## config.mk

```make
export PLATFORM = ihp-sg13g2
export DESIGN_NAME = ps16_access_splitter_flat
export DESIGN_NICKNAME = d
export VERILOG_FILES = /design/src/rtl/ps16_access_splitter_if.sv /design/src/rtl/ps16_access_splitter.sv /design/src/flat_wrapper.sv
export SDC_FILE = /design/constraint.sdc
export NUM_CORES = 1
export LEC_CHECK = 0
export BUFFER_PORTS_ARGS = -buffer_cell sg13g2_buf_2
export CORE_MARGIN = 20
export CORE_UTILIZATION = 35
export CTS_CLUSTER_DIAMETER = 60
export DETAILED_ROUTE_END_ITERATION = 12
export PLACE_DENSITY_LB_ADDON = 0.3
export SYNTH_ARGS = -nofsm -noshare
export SYNTH_HDL_FRONTEND = slang
export SYNTH_SLANG_ARGS = --single-unit
```

## constraint.sdc

```tcl
create_clock -name sys_clk -period 1.1 [get_ports sys_clk]
set_clock_uncertainty 0.05 [all_clocks]
set_input_delay 0 -clock sys_clk [delete_from_list [all_inputs] [get_ports sys_clk]]
set_output_delay 0 -clock sys_clk [all_outputs]
set_load 0.02 [all_outputs]
```

## src/rtl/ps16_access_splitter_if.sv

```systemverilog
// Pi-access / bus-cycle signal bundle for ps16_access_splitter.
// slave: the splitter's view; master: the Pi side plus the bus-cycle engine.
interface ps16_access_splitter_if;
    logic        req_valid;
    logic        req_ready;
    logic [23:0] req_addr;
    logic [1:0]  req_size;
    logic        req_read;
    logic [2:0]  req_fc;
    logic [31:0] req_wdata;

    logic        bus_start;
    logic [22:0] bus_addr;
    logic        bus_uds;
    logic        bus_lds;
    logic        bus_read;
    logic [2:0]  bus_fc;
    logic [15:0] bus_wdata;
    logic        bus_done;
    logic        bus_berr;
    logic [15:0] bus_rdata;
    logic        bus_abort;

    logic        resp_valid;
    logic [1:0]  resp_status;
    logic [31:0] resp_rdata;

    modport slave (
        input  req_valid, req_addr, req_size, req_read, req_fc, req_wdata,
        input  bus_done, bus_berr, bus_rdata,
        output req_ready,
        output bus_start, bus_addr, bus_uds, bus_lds, bus_read, bus_fc, bus_wdata, bus_abort,
        output resp_valid, resp_status, resp_rdata
    );

    modport master (
        output req_valid, req_addr, req_size, req_read, req_fc, req_wdata,
        output bus_done, bus_berr, bus_rdata,
        input  req_ready,
        input  bus_start, bus_addr, bus_uds, bus_lds, bus_read, bus_fc, bus_wdata, bus_abort,
        input  resp_valid, resp_status, resp_rdata
    );
endinterface

```

## src/rtl/ps16_access_splitter.sv

```systemverilog
// Splits one Pi byte/word/long access into one or two 16-bit 68000 bus cycles,
// assembles read data, and reports a single completion status with a per-cycle timeout.
module ps16_access_splitter #(
    parameter int unsigned TIMEOUT_CYCLES = 4096,
    parameter int unsigned CNT_W          = 13
) (
    input  logic                   sys_clk,
    input  logic                   sys_rst_n,
    ps16_access_splitter_if.slave  acc
);

    typedef enum logic [2:0] {StIdle, StIssue1, StWait1, StIssue2, StWait2, StResp} state_e;

    localparam logic [1:0] StatOk      = 2'b00;
    localparam logic [1:0] StatBusErr  = 2'b01;
    localparam logic [1:0] StatAddrErr = 2'b10;
    localparam logic [1:0] StatTimeout = 2'b11;

    state_e            state_q, state_d;
    logic [1:0]        status_q, status_d;
    logic [31:0]       rdata_q;
    logic [CNT_W-1:0]  tmo_cnt_q;

    logic              is_long_q, is_byte_q, odd_q;
    logic [22:0]       addr_q;
    logic              uds_q, lds_q, read_q;
    logic [2:0]        fc_q;
    logic [15:0]       wdata_q, wdata_lo_q;

    logic accept, misaligned, in_wait, tmo_hit;

    assign accept     = (state_q == StIdle) && acc.req_valid;
    assign misaligned = (acc.req_size != 2'd0) && acc.req_addr[0];
    assign in_wait    = (state_q == StWait1) || (state_q == StWait2);
    // bus_done in the firing cycle takes priority over the timeout
    assign tmo_hit    = in_wait && (TIMEOUT_CYCLES != 0) && !acc.bus_done &&
                        (tmo_cnt_q == CNT_W'(TIMEOUT_CYCLES - 1));

    // Next-state, completion status and pulse outputs
    always_comb begin
        state_d  = state_q;
        status_d = status_q;
        unique case (state_q)
            StIdle: begin
                if (accept) begin
                    if (misaligned) begin
                        state_d  = StResp;
                        status_d = StatAddrErr;
                    end else begin
                        state_d = StIssue1;
                    end
                end
            end
            StIssue1: state_d = StWait1;
            StIssue2: state_d = StWait2;
            StWait1, StWait2: begin
                if (acc.bus_done) begin
                    if (acc.bus_berr) begin
                        state_d  = StResp;
                        status_d = StatBusErr;
                    end else if ((state_q == StWait1) && is_long_q) begin
                        state_d = StIssue2;
                    end else begin
                        state_d  = StResp;
                        status_d = StatOk;
                    end
                end else if (tmo_hit) begin
                    state_d  = StResp;
                    status_d = StatTimeout;
                end
            end
            StResp:  state_d = StIdle;
            default: state_d = StIdle;
        endcase
    end

    assign acc.req_ready   = (state_q == StIdle);
    assign acc.bus_start   = (state_q == StIssue1) || (state_q == StIssue2);
    assign acc.bus_abort   = tmo_hit;
    assign acc.resp_valid  = (state_q == StResp);
    assign acc.resp_status = status_q;
    assign acc.resp_rdata  = rdata_q;
    assign acc.bus_addr    = addr_q;
    assign acc.bus_uds     = uds_q;
    assign acc.bus_lds     = lds_q;
    assign acc.bus_read    = read_q;
    assign acc.bus_fc      = fc_q;
    assign acc.bus_wdata   = wdata_q;

    // State and status registers
    always_ff @(posedge sys_clk or negedge sys_rst_n) begin
        if (!sys_rst_n) begin
            state_q  <= StIdle;
            status_q <= StatOk;
        end else begin
            state_q  <= state_d;
            status_q <= status_d;
        end
    end

    // Bus-cycle fields: loaded at accept, advanced to the second half of a long
    always_ff @(posedge sys_clk or negedge sys_rst_n) begin
        if (!sys_rst_n) begin
            is_long_q  <= 1'b0;
            is_byte_q  <= 1'b0;
            odd_q      <= 1'b0;
            addr_q     <= '0;
            uds_q      <= 1'b0;
            lds_q      <= 1'b0;
            read_q     <= 1'b0;
            fc_q       <= '0;
            wdata_q    <= '0;
            wdata_lo_q <= '0;
        end else if (accept) begin
            is_long_q  <= (acc.req_size == 2'd2);
            is_byte_q  <= (acc.req_size == 2'd0);
            odd_q      <= acc.req_addr[0];
            addr_q     <= acc.req_addr[23:1];
            uds_q      <= (acc.req_size != 2'd0) || !acc.req_addr[0];
            lds_q      <= (acc.req_size != 2'd0) || acc.req_addr[0];
            read_q     <= acc.req_read;
            fc_q       <= acc.req_fc;
            wdata_lo_q <= acc.req_wdata[15:0];
            if (acc.req_size == 2'd2) begin
                wdata_q <= acc.req_wdata[31:16];
            end else if (acc.req_size == 2'd0) begin
                wdata_q <= {acc.req_wdata[7:0], acc.req_wdata[7:0]};
            end else begin
                wdata_q <= acc.req_wdata[15:0];
            end
        end else if ((state_q == StWait1) && (state_d == StIssue2)) begin
            // 23-bit word address wraps, giving addr+2 modulo 2^24
            addr_q  <= addr_q + 23'd1;
            wdata_q <= wdata_lo_q;
        end
    end

    // Read-data assembly; a bus error still captures the half that terminated
    always_ff @(posedge sys_clk or negedge sys_rst_n) begin
        if (!sys_rst_n) begin
            rdata_q <= '0;
        end else if (in_wait && acc.bus_done && read_q) begin
            if (is_byte_q) begin
                rdata_q <= {24'd0, odd_q ? acc.bus_rdata[7:0] : acc.bus_rdata[15:8]};
            end else if (is_long_q) begin
                if (state_q == StWait1) begin
                    rdata_q[31:16] <= acc.bus_rdata;
                end else begin
                    rdata_q[15:0] <= acc.bus_rdata;
                end
            end else begin
                rdata_q <= {16'd0, acc.bus_rdata};
            end
        end
    end

    // Per-cycle timeout counter: cleared while launching, counts while waiting
    always_ff @(posedge sys_clk or negedge sys_rst_n) begin
        if (!sys_rst_n) begin
            tmo_cnt_q <= '0;
        end else if (acc.bus_start) begin
            tmo_cnt_q <= '0;
        end else if (in_wait) begin
            tmo_cnt_q <= tmo_cnt_q + CNT_W'(1);
        end
    end

endmodule

```

## src/flat_wrapper.sv

```systemverilog
// flat-port wrapper written by rule: the top's interface ports become plain ports
module ps16_access_splitter_flat 
#(
    parameter int unsigned TIMEOUT_CYCLES = 4096,
    parameter int unsigned CNT_W          = 13
)
  (sys_clk, sys_rst_n, acc_req_valid, acc_req_addr, acc_req_size, acc_req_read, acc_req_fc, acc_req_wdata, acc_bus_done, acc_bus_berr, acc_bus_rdata, acc_req_ready, acc_bus_start, acc_bus_addr, acc_bus_uds, acc_bus_lds, acc_bus_read, acc_bus_fc, acc_bus_wdata, acc_bus_abort, acc_resp_valid, acc_resp_status, acc_resp_rdata);
  ps16_access_splitter_if acc_i ();
  input  logic sys_clk;
  input  logic sys_rst_n;
  input wire logic [$bits(acc_i.req_valid)-1:0] acc_req_valid;
  input wire logic [$bits(acc_i.req_addr)-1:0] acc_req_addr;
  input wire logic [$bits(acc_i.req_size)-1:0] acc_req_size;
  input wire logic [$bits(acc_i.req_read)-1:0] acc_req_read;
  input wire logic [$bits(acc_i.req_fc)-1:0] acc_req_fc;
  input wire logic [$bits(acc_i.req_wdata)-1:0] acc_req_wdata;
  input wire logic [$bits(acc_i.bus_done)-1:0] acc_bus_done;
  input wire logic [$bits(acc_i.bus_berr)-1:0] acc_bus_berr;
  input wire logic [$bits(acc_i.bus_rdata)-1:0] acc_bus_rdata;
  output wire logic [$bits(acc_i.req_ready)-1:0] acc_req_ready;
  output wire logic [$bits(acc_i.bus_start)-1:0] acc_bus_start;
  output wire logic [$bits(acc_i.bus_addr)-1:0] acc_bus_addr;
  output wire logic [$bits(acc_i.bus_uds)-1:0] acc_bus_uds;
  output wire logic [$bits(acc_i.bus_lds)-1:0] acc_bus_lds;
  output wire logic [$bits(acc_i.bus_read)-1:0] acc_bus_read;
  output wire logic [$bits(acc_i.bus_fc)-1:0] acc_bus_fc;
  output wire logic [$bits(acc_i.bus_wdata)-1:0] acc_bus_wdata;
  output wire logic [$bits(acc_i.bus_abort)-1:0] acc_bus_abort;
  output wire logic [$bits(acc_i.resp_valid)-1:0] acc_resp_valid;
  output wire logic [$bits(acc_i.resp_status)-1:0] acc_resp_status;
  output wire logic [$bits(acc_i.resp_rdata)-1:0] acc_resp_rdata;
  assign acc_i.req_valid = acc_req_valid;
  assign acc_i.req_addr = acc_req_addr;
  assign acc_i.req_size = acc_req_size;
  assign acc_i.req_read = acc_req_read;
  assign acc_i.req_fc = acc_req_fc;
  assign acc_i.req_wdata = acc_req_wdata;
  assign acc_i.bus_done = acc_bus_done;
  assign acc_i.bus_berr = acc_bus_berr;
  assign acc_i.bus_rdata = acc_bus_rdata;
  assign acc_req_ready = acc_i.req_ready;
  assign acc_bus_start = acc_i.bus_start;
  assign acc_bus_addr = acc_i.bus_addr;
  assign acc_bus_uds = acc_i.bus_uds;
  assign acc_bus_lds = acc_i.bus_lds;
  assign acc_bus_read = acc_i.bus_read;
  assign acc_bus_fc = acc_i.bus_fc;
  assign acc_bus_wdata = acc_i.bus_wdata;
  assign acc_bus_abort = acc_i.bus_abort;
  assign acc_resp_valid = acc_i.resp_valid;
  assign acc_resp_status = acc_i.resp_status;
  assign acc_resp_rdata = acc_i.resp_rdata;
  ps16_access_splitter #(.TIMEOUT_CYCLES(TIMEOUT_CYCLES), .CNT_W(CNT_W)) u_core (.sys_clk(sys_clk), .sys_rst_n(sys_rst_n), .acc(acc_i));
endmodule
```

==> results of run 1 <==
-- power groups by stage --
stage                     sequential [uW]  combinational [uW]  clock [uW]
after floorplan                      9290                2480           0
after global placement               8600                5410           0
after detailed placement             8660                5500           0
after CTS                            8630                6520        6100
after global routing                 8750                7340        6350
final                                8620                6840        6040
-- through the flow --
stage               total power (uW)  util (%)  TNS [ps]  worst slack, ps
global placement               14000      44.1     -3780            -98.2
global route                   22400      59.0    -19310             -348
floorplan                      11800         -     -1990             -123
CTS                            21200      57.8    -10000             -221
detailed placement             14200      44.1     -5490             -150
finish                         21500      59.0     -8070             -241
-- repair_timing --
action                                 4_1_cts  5_1_grt
endpoints found under the hold margin      109        0
pin swaps                                   52       21
hold buffers                                92        0
gates cloned                                 0        0
setup buffers                               26       31
gates resized for setup                     85       58
setup endpoints to repair                  107      118
-- cell usage after synthesis (all sizes together), types with 12 or more instances --
master,n
dfrbpq,114
nand2,67
o21ai,64
mux2,62
buf,41
a21oi,29
nand3,26
nor2,26
inv,25
nor2b,20
xor2,19
xnor2,15
nand2b,13
nand4,12
-- layout by cell type (no fill, tap or decap), drive strengths merged, types with 12 or more instances in the layout --
master and instances:
nand4 12, o21ai 64, mux2 62, xor2 19, nand2 67, dlygate4sd3 92, dfrbpq 114, buf 410
inv 39, nor2b 20, nor2 26, a21oi 29, nand2b 13, nand3 26, xnor2 15
-- flip-flops by register name, summed over array words and instances, names as in the netlist, 2 cells and up --
name	count
u_core.acc.resp_rdata	32
u_core.acc.resp_status	2
u_core.acc.bus_wdata	16
u_core.acc.bus_addr	23
u_core.wdata_lo_q	16
u_core.tmo_cnt_q	13
u_core.state_q	3
u_core.acc.bus_fc	3
-- worst max-delay path by stage --
stage | cells past startpoint | to | start | slack [ps]
after floorplan | 9 | u_core.acc.bus_addr[20]$_DFFE_PN0P_ | u_core.state_q[2]$_DFF_PN0_ | -120
after global placement | 7 | u_core.acc.bus_addr[9]$_DFFE_PN0P_ | u_core.is_long_q$_DFFE_PN0P_ | -100
after detailed placement | 7 | u_core.acc.bus_addr[9]$_DFFE_PN0P_ | u_core.is_long_q$_DFFE_PN0P_ | -150
after CTS | 7 | acc_bus_abort | u_core.state_q[1]$_DFF_PN0_ | -220
after global routing | 5 | acc_bus_abort | u_core.tmo_cnt_q[9]$_DFFE_PN0P_ | -350
final | 5 | acc_bus_abort | u_core.tmo_cnt_q[9]$_DFFE_PN0P_ | -240
-- final cells by class --
cell class                      count  share of cell area [%]
Inverter                           25                   0.785
Multi-Input combinational cell    393                    26.0
Clock buffer                       49                    8.68
Sequential cell                   114                    32.3
Timing Repair Buffer              453                    31.8
Clock inverter                     14                   0.440
-- routing by layer --
metal,global-route usage [%],vias up,routed length [um]
Metal2,21.0,2620,15500
Metal1,-,2994,-
Metal5,0,-,0
Metal3,12.5,62,12200
Metal4,0.0687,0,453
-- cells by family after synthesis --
family | count (synthesis)
AND/OR/NAND/NOR | 199
flip-flops | 114
multiplexers | 62
AO/OA/AOI/OAI | 98
buffers and inverters | 66
XOR/XNOR | 34
-- critical path, stage by stage (launching register included) --
cell and delay, ps:
dfrbpq_1 180, nand3_1 140, buf_1 110, nor4_1 170
and4_1 230, buf_8 90
==> results by group, run 1 <==
Timing
  • Final worst path period share: 122%
  • Rel. slew slack: 90.1%
  • Final Hold Viols: 0
  • Max-fanout violation count: 1
  • Setup violators final: 105
  • Worst slew pin tran: 249 ps
  • Peak Freq: 746 MHz
  • Fin. max-slew vios: 0
  • RSZ-0062 raised after global routing: yes
  • Post-layout minimum cycle time: 1340 ps
  • Setup slack after layout: -241 ps
  • Final hold slack: 26.3 ps

Power
  • Max VDD drop: 13.5 mV
  • Psw: between 5000 and 6000 uW
  • Comb power frac: 31.8%
  • PwrDens: 1240 mW/mm^2
  • Sequential Power Share: 40.1%
  • P_leak: 0.943 uW
  • Internal power: 15,900 uW
  • Switching share of power: between 20% and 30%
  • Part of the power in the clock network: 28.1%

Worst setup path
  • Worst path arrival time: 1290 ps
  • R2r worst-path depth: 8
  • Reg2Reg Capture Point: u_core.acc.bus_addr[9]$_DFFE_PN0P_
  • Setup Crit Path Kind: flip-flop to output port
  • FF-to-FF Start: u_core.state_q[2]$_DFF_PN0_
  • Required time of the worst setup path: 1050 ps
  • Worst Setup End Kind: output port
  • CP max FO: 2
  • Worst R2R Setup Slack: -170 ps
  • CP startpoint kind: flip-flop

Routing
  • Vias: 5,676
  • DRC violations left: 0
  • Routed Wire Length: 28,100 um
  • Vias per inst: 5.42
  • Per-cell routed wire length: 26.8 um
  • Antenna-violating nets left: 0
  • First-pass DRT Iterations: 4
  • First DRT Iteration DRCs: 234

Clock network
  • Buffer depth of the longest clock path: 3
  • Reg clk slew, reported paths: 20 ps
  • Skew-Pair Late Insertion Delay: ~370 ps
  • CTS tree: built
  • H-tree Lvls: 5
  • Clk sinks: 114
  • Root Driver: buf_8
  • Cts bufs inserted: 49

Yosys
  • Yosys reg bits: approximately 110
  • Sequential-to-total area share from yosys stat: approximately 53%
  • Compound-Gate Fraction of Synth Area: ~8.7%
  • Multiplexer area fraction after synthesis: a little over a tenth
  • Main synth FF type: dfrbpq_1
  • Syn_nets: between 600 and 700
  • Top cells by area, synth: dfrbpq_1 (53%), mux2_1 (11%), o21ai_1 (5.5%)
  • Syn Inst Count: 573
  • Distinct cells, synth: 33
  • Post-Syn Area per Cell: 18.3 sq um
  • Post-synth top area share: between 50 and 60%
  • Synth warn: 1
  • Largest family of logic cells by synthesized area: simple AND/OR/NAND/NOR gates
  • Dominant cell type by area after synthesis: dfrbpq_1
  • Mapped Area: 0.0105 sq mm
  • Post-synthesis simple-gate area fraction: 17.0%
  • Post-synthesis xor/xnor area fraction: between 4 and 5%

Worst hold path
  • Hold Crit Class: input pin to flip-flop
  • Hold path start: acc_bus_berr
  • Hold EP: u_core.state_q[1]$_DFF_PN0_
  • Hold depth: 6

Outcome
  • Failing checks: fanout limit, setup timing
  • Status: finished with violations

Run
  • # Max-Cap Violations: 0

Cells and area
  • Seq. cell area: 0.00560 sq mm
  • Fin cells: 1,048
  • Layout area overhead: 65.0%
  • N_diodes: 0
  • # nets final: 1,119
  • Finished layout cell area: 0.0173 sq mm
  • Ratio of cells with drive above 1 in the final layout: 34.1%
  • Fillers: 1,433
  • Multi-input gate area: around 0.0045 sq mm

Die
  • N_taps: 0
  • Die Wd: 213 um
  • Initial core utilization: 35.7%
  • Std-Cell Rows: 45
  • Die Y-Extent: 213 um
  • Core area: slightly below 0.03 sq mm
  • I/O pin cnt: 166
  • Die Area: between 0.04 and 0.05 sq mm

Global route
  • Largest net degree at the start of global routing: 17
  • Vias in the first global route: 6,018
  • First-pass GRT wire length: 42,300 um
  • GRT Util Overall: just over 8%
  • Total gr overflow: 0
  • Initial antenna violation count: 0

Placed design
  • RePlAce Congestion: slightly below 0.6
  • Post-DP HPWL: 20,000 um
  • Dpl cells: around 850
  • Port Buffers: approximately 170
  • Post-Place Cell Area: between 0.01 and 0.015 sq mm
(Power assumes the default switching activity.)
==> run 2: changes to the inputs <==
--- a/config.mk
+++ b/config.mk
@@ -6,6 +6,7 @@
 export NUM_CORES = 1
 export LEC_CHECK = 0
 export BUFFER_PORTS_ARGS = -buffer_cell sg13g2_buf_2
+export CORE_ASPECT_RATIO = 1.4
 export CORE_MARGIN = 20
 export CORE_UTILIZATION = 35
 export CTS_CLUSTER_DIAMETER = 60
==> run 2 against run 1 <==
Against the previous run:
- the flow still finishes with violations (fanout limit, setup timing)
- setup slack better by 57 ps
- sequential share of layout area is 0.11 points higher
- sequential cell count stayed put
- global-route usage is 0.17 points higher
- critical endpoint is now u_core.acc.bus_addr[15]$_DFFE_PN0P_
==> results by group, run 2 (synthesis gave the netlist of run 1 again) <==
Cells and area
  • Final Util: 59.1% (+0.15 points)
  • Most common cell after layout, fill and taps aside: buf_2
  • Ratio of cells with drive above 1 in the final layout: 35.0% (+0.93 points)
  • Fillers: 1,432 (-0.070%)
  • # nets final: 1,114 (-0.45%)
  • Layout area overhead: 64.6%
  • N_diodes: 0 (unchanged)
  • Fin cells: 1,043 (-0.48%)
  • Most frequent cells in the layout: buf_2 (195), buf_1 (113), dfrbpq_1 (107)
  • Max reg flops: 32 (unchanged)

Worst setup path
  • Required time of the worst setup path: 1270 ps (+220 ps)
  • Worst path arrival time: 1460 ps (+170 ps)
  • Setup Crit Path Kind: flip-flop to flip-flop
  • CP startpoint kind: flip-flop
  • CP max FO: 7 (+5)
  • Worst Setup End Kind: flip-flop
  • R2r worst-path depth: 8 (unchanged)

Die
  • Die Area: 0.0457 sq mm (+0.43%)
  • Die Wd: 186 um (-13%)
  • Std-Cell Rows: 53 (+18%)
  • Die Y-Extent: 245 um (+15%)
  • N_taps: 0 (unchanged)
  • Initial core utilization: 35.9% (+0.20 points)
  • I/O pin cnt: 166 (unchanged)
  • Core area: 0.0292 sq mm (-0.54%)

Clock network
  • CTS tree: built
  • Buffer depth of the longest clock path: 3 (unchanged)
  • Cts bufs inserted: 49 (unchanged)
  • Skew-Pair Late Insertion Delay: 360 ps (about the same)
  • Root Driver: buf_8
  • H-tree Lvls: 5 (unchanged)
  • Reg clk slew, reported paths: 20 ps (about the same)
  • Clk sinks: 114 (unchanged)

Power
  • Part of the power in the clock network: 28.1% (about the same)
  • Sequential Power Share: 39.9% (-0.2 points)
  • Internal power: 16,000 uW (+0.28%)
  • P_leak: 0.935 uW (-0.82%)
  • PwrDens: 1250 mW/mm^2 (+0.95%)
  • Max VDD drop: 23.1 mV (+70%)
  • Psw: 5670 uW (+1.7%)
  • Pwr Total: 21,600 uW (+0.65%)
  • Comb power frac: 32.1% (+0.3 points)
  • Switching share of power: 26.2% (+0.28 points)

Worst hold path
  • Hold depth: 5 (-1)
  • Hold Crit Class: input pin to flip-flop

Timing
  • Fin. max-slew vios: 0 (unchanged)
  • Setup violators final: 116 (+10%)
  • Rel. slew slack: 85.6% (-4.5 points)
  • Worst slew pin tran: 361 ps (+112 ps)
  • Peak Freq: 779 MHz (+4.5%)
  • RSZ-0062 raised after global routing: yes
  • Post-layout minimum cycle time: 1280 ps (-57.4 ps)
  • Final Hold Viols: 0 (unchanged)
  • Final worst path period share: 117% (-5.2 points)
  • Max-fanout violation count: 1 (unchanged)
  • Setup slack after layout: -184 ps (+57.4 ps)

Routing
  • First DRT Iteration DRCs: 144 (-38%)
  • Routed wl Metal4: 1040 um (+130%)
  • Antenna-violating nets left: 0 (unchanged)
  • First-pass DRT Iterations: 4 (unchanged)
  • DRC violations left: 0 (unchanged)
  • Metal3 Wirelength: 12,300 um (+1.2%)
  • Routed Wire Length: 29,100 um (+3.3%)
  • Vias per inst: 5.62 (+3.8%)
  • Vias: 5,864 (+3.3%)
  • Per-cell routed wire length: 27.9 um (+3.8%)
  • Metal2 WL: 15,700 um (+1.2%)

Global route
  • Grt peak-use layer: Metal2
  • First-pass GRT wire length: 43,700 um (+3.2%)
  • Grt Metal2 use: 21.1% (+0.044 points)
  • Metal3 usage: 12.6% (+0.11 points)
  • GRT Util Overall: 8.33% (+0.17 points)
  • Initial antenna violation count: 0 (unchanged)
  • Total gr overflow: 0 (unchanged)
  • Vias in the first global route: 6,193 (+2.9%)
  • GR Util Metal4: 0.418% (+0.35 points)
  • Largest net degree at the start of global routing: 17 (unchanged)

Outcome
  • Status: finished with violations
  • Failing checks: fanout limit, setup timing

Placed design
  • Pre-CTS setup slack: -179 ps (-28.7 ps)
  • Post-DP HPWL: 19,900 um (-0.70%)
  • Port Buffers: 165 (unchanged)
  • Dpl cells: 845 (-0.47%)
  • RePlAce Congestion: 0.571 (-1.7%)

Run
  • # Max-Cap Violations: 0 (unchanged)
## run 2: cell types whose count changed in the layout (fill, tap and decap cells not counted), sizes merged
cell,previous run,this run
buf,410,409
dlygate4sd3,92,88
## run 2: final timing paths
kind                                                       start                                    end  slack [ps]
max in group asynchronous                              sys_rst_n   u_core.acc.bus_wdata[11]$_DFFE_PN0P_         290
hold reg to reg            u_core.acc.resp_rdata[18]$_DFFE_PN0P_  u_core.acc.resp_rdata[18]$_DFFE_PN0P_         250
min in group asynchronous                              sys_rst_n    u_core.acc.bus_wdata[5]$_DFFE_PN0P_         250
hold / removal                                      acc_bus_done            u_core.state_q[2]$_DFF_PN0_          40
setup / recovery                     u_core.state_q[2]$_DFF_PN0_    u_core.acc.bus_addr[15]$_DFFE_PN0P_        -180
setup reg to reg                     u_core.state_q[2]$_DFF_PN0_    u_core.acc.bus_addr[15]$_DFFE_PN0P_        -180
## run 2: what timing repair did
item,4_1_cts,5_1_grt
endpoints found under the hold margin,104,0
gates resized for setup,82,51
setup buffers,34,18
hold buffers,88,0
setup endpoints to repair,88,118
pin swaps,69,17
## run 2: power groups by stage
stage          clock network, uW  logic [uW]  registers (uW)
2_1_floorplan                  0        2480            9290
3_3_place_gp                   0        5480            8610
3_5_place_dp                   0        5590            8650
4_1_cts                     6130        6410            8630
5_1_grt                     6370        7450            8780
6_report                    6080        6940            8630
## run 2: through the flow
stage | TNS [ps] | hold WS (ps) | cell area [sq um]
4_1_cts | -7180 | 20.2 | 16900
3_3_place_gp | -2360 | 112 | 13000
2_1_floorplan | -1990 | 45.6 | 10600
5_1_grt | -17070 | 33.3 | 17300
6_report | -10720 | 42.8 | 17300
3_5_place_dp | -5290 | 118 | 13000
## run 2: final cells by class
| cell class | instances | area [sq um] | share of cell area [%] |
|---|---|---|---|
| inverter | 25 | 136 | 0.787 |
| multi-input combinational | 393 | 4560 | 26.4 |
| clock inverter | 14 | 76.2 | 0.441 |
| sequential | 114 | 5600 | 32.4 |
| clock buffer | 49 | 1500 | 8.70 |
| timing repair buffer | 448 | 5410 | 31.3 |
## run 2: critical path, cell delays in order, from the launching register on
cell and delay, ps:
dfrbpq_2 190, buf_2 80, nand2b_2 140, or3_1 200
buf_8 110, buf_8 70, nor3_2 70, xnor2_1 100
o21ai_1 130
## run 2: metal layers
layer   part of all wire (%)  vias up
Metal2                    54     2715
Metal1                     -     2985
Metal4                   3.6        0
Metal3                    42      164
Metal5                     0        -
==> run 3: changes to the inputs <==
--- a/config.mk
+++ b/config.mk
@@ -6,7 +6,7 @@
 export NUM_CORES = 1
 export LEC_CHECK = 0
 export BUFFER_PORTS_ARGS = -buffer_cell sg13g2_buf_2
-export CORE_ASPECT_RATIO = 1.4
+export CORE_ASPECT_RATIO = 0.8
 export CORE_MARGIN = 20
 export CORE_UTILIZATION = 35
 export CTS_CLUSTER_DIAMETER = 60
==> run 3 against run 2 <==
Against the previous run:
- the flow still finishes with violations (fanout limit, setup timing)
- via count is 1.5% lower
- first-iteration DRC count is 140% higher
- wire length is 1.2% higher
- clock-buffer cell count stayed put
==> results by group, run 3 (synthesis gave the netlist of run 1 again) <==
Cells and area
  • # nets final: 1,115 (+0.090%)
  • N_diodes: 0 (unchanged)
  • Layout area overhead: 65.4%
  • Fillers: 1,451 (+1.3%)
  • Most frequent cells in the layout: buf_2 (190), buf_1 (118), dfrbpq_1 (107)
  • Most common cell after layout, fill and taps aside: buf_2
  • Ratio of cells with drive above 1 in the final layout: 33.0% (-1.9 points)
  • Max reg flops: 32 (unchanged)

Worst setup path
  • Worst path arrival time: 1490 ps (+30 ps)
  • CP max FO: 7 (unchanged)
  • Setup Crit Path Kind: flip-flop to flip-flop
  • Required time of the worst setup path: 1280 ps (about the same)
  • CP startpoint kind: flip-flop
  • Worst Setup End Kind: flip-flop

Global route
  • Initial antenna violation count: 0 (unchanged)
  • Vias in the first global route: 6,179 (-0.23%)
  • First-pass GRT wire length: 44,100 um (+1.1%)
  • Largest net degree at the start of global routing: 17 (unchanged)
  • Total gr overflow: 0 (unchanged)
  • GRT Util Overall: 8.38% (+0.043 points)

Die
  • Std-Cell Rows: 40 (-25%)
  • Core area: 0.0292 sq mm (about the same)
  • Die Area: 0.0455 sq mm (-0.24%)
  • Die Wd: 234 um (+25%)
  • N_taps: 0 (unchanged)
  • Initial core utilization: 35.9% (about the same)
  • I/O pin cnt: 166 (unchanged)
  • Die Y-Extent: 195 um (-20%)

Routing
  • First DRT Iteration DRCs: 342 (+140%)
  • Per-cell routed wire length: 28.2 um (+1.1%)
  • Vias per inst: 5.53 (-1.6%)
  • Antenna-violating nets left: 0 (unchanged)
  • Routed Wire Length: 29,400 um (+1.2%)
  • Vias: 5,776 (-1.5%)
  • DRC violations left: 0 (unchanged)
  • First-pass DRT Iterations: 4 (unchanged)

Power
  • P_leak: 0.926 uW (-1.0%)
  • Max VDD drop: 21.7 mV (-5.8%)
  • PwrDens: 1250 mW/mm^2 (about the same)

Clock network
  • Reg clk slew, reported paths: 20 ps (about the same)
  • Cts bufs inserted: 49 (unchanged)
  • H-tree Lvls: 5 (unchanged)
  • Buffer depth of the longest clock path: 3 (unchanged)
  • Skew-Pair Late Insertion Delay: 370 ps (about the same)
  • Clk sinks: 114 (unchanged)
  • Root Driver: buf_8
  • CTS tree: built

Worst hold path
  • Hold Crit Class: input pin to flip-flop

Timing
  • Final worst path period share: 119% (+2.5 points)
  • Worst slew pin tran: 324 ps (-36.6 ps)
  • RSZ-0062 raised after global routing: yes
  • Max-fanout violation count: 1 (unchanged)
  • Post-layout minimum cycle time: 1310 ps (+27.4 ps)
  • TNS Setup: -9940 ps (+777 ps)
  • Peak Freq: 763 MHz (-2.1%)
  • Setup violators final: 110 (-5.2%)
  • Final Hold Viols: 0 (unchanged)
  • Rel. slew slack: 87.1% (+1.5 points)
  • Fin. max-slew vios: 0 (unchanged)
  • Setup slack after layout: -211 ps (-27.4 ps)

Placed design
  • RePlAce Congestion: 0.586 (+2.6%)
  • Port Buffers: 165 (unchanged)
  • Pre-CTS setup slack: -215 ps (-36.1 ps)
  • Post-DP HPWL: 20,100 um (+1.3%)

Run
  • # Max-Cap Violations: 0 (unchanged)

Outcome
  • Failing checks: fanout limit, setup timing
  • Status: finished with violations
run 3: final cells by class:
| class | count | area, sq um | area share [%] |
|---|---|---|---|
| sequential | 114 | 5600 | 32.2 |
| timing repair buffer | 449 | 5540 | 31.9 |
| multi-input combinational | 393 | 4510 | 26.0 |
| clock buffer | 49 | 1500 | 8.66 |
| inverter | 25 | 136 | 0.784 |
| clock inverter | 14 | 76.2 | 0.439 |
run 3: path summary, 6_finish.rpt:
path | cells past startpoint | slack, ps | startpoint | endpoint
max | 9 | -210 | u_core.is_long_q$_DFFE_PN0P_ | u_core.acc.bus_wdata[0]$_DFFE_PN0P_
min | 4 | 50 | acc_req_size[0] | u_core.is_long_q$_DFFE_PN0P_
max reg2reg | 9 | -210 | u_core.is_long_q$_DFFE_PN0P_ | u_core.acc.bus_wdata[0]$_DFFE_PN0P_
min reg2reg | 2 | 250 | u_core.acc.resp_rdata[21]$_DFFE_PN0P_ | u_core.acc.resp_rdata[21]$_DFFE_PN0P_
max in group asynchronous | 4 | 290 | sys_rst_n | u_core.acc.bus_addr[0]$_DFFE_PN0P_
min in group asynchronous | 3 | 320 | sys_rst_n | u_core.tmo_cnt_q[6]$_DFFE_PN0P_
run 3: worst max-delay path: stages, from the launching register on:
cell and delay [ps]:
dfrbpq_1 180, nand3b_1 120, buf_2 110, or3_1 190, buf_2 100, buf_8 90, buf_16 80, mux2_1 140
nand2_2 50, o21ai_1 60
run 3: repair_timing:
item	in CTS	in global routing
pin swaps	53	34
endpoints found under the setup margin	105	116
gates resized for setup	81	44
setup buffers	25	23
hold buffers	92	0
endpoints found under the hold margin	102	0
run 3: report_power, final:
part | internal, uW | switching, uW | total, uW
clock network | 4340 | 1740 | 6080
registers | 8010 | 626 | 8630
logic | 3700 | 3350 | 7050
run 3: layer usage:
metal / up-vias / GRT usage (%) / routed length [um]
Metal5: - / 0 / 7
Metal4: 2 / 0.0665 / 496
Metal3: 97 / 13.3 / 12900
Metal2: 2699 / 21.0 / 16000
Metal1: 2978 / - / -
run 3: through the flow:
| stage | std cells | hold slack (ps) | power [uW] | util, % | area, sq um |
|---|---|---|---|---|---|
| global route | 1044 | 52.4 | 22700 | 59.4 | 17400 |
| finish | 1044 | 50.5 | 21800 | 59.4 | 17400 |
| global placement | 845 | 114 | 14000 | 44.2 | 12900 |
| floorplan | 573 | 45.6 | 11800 | - | 10600 |
| detailed placement | 845 | 116 | 14200 | 44.2 | 12900 |
| CTS | 1023 | 15.5 | 21300 | 57.7 | 16900 |
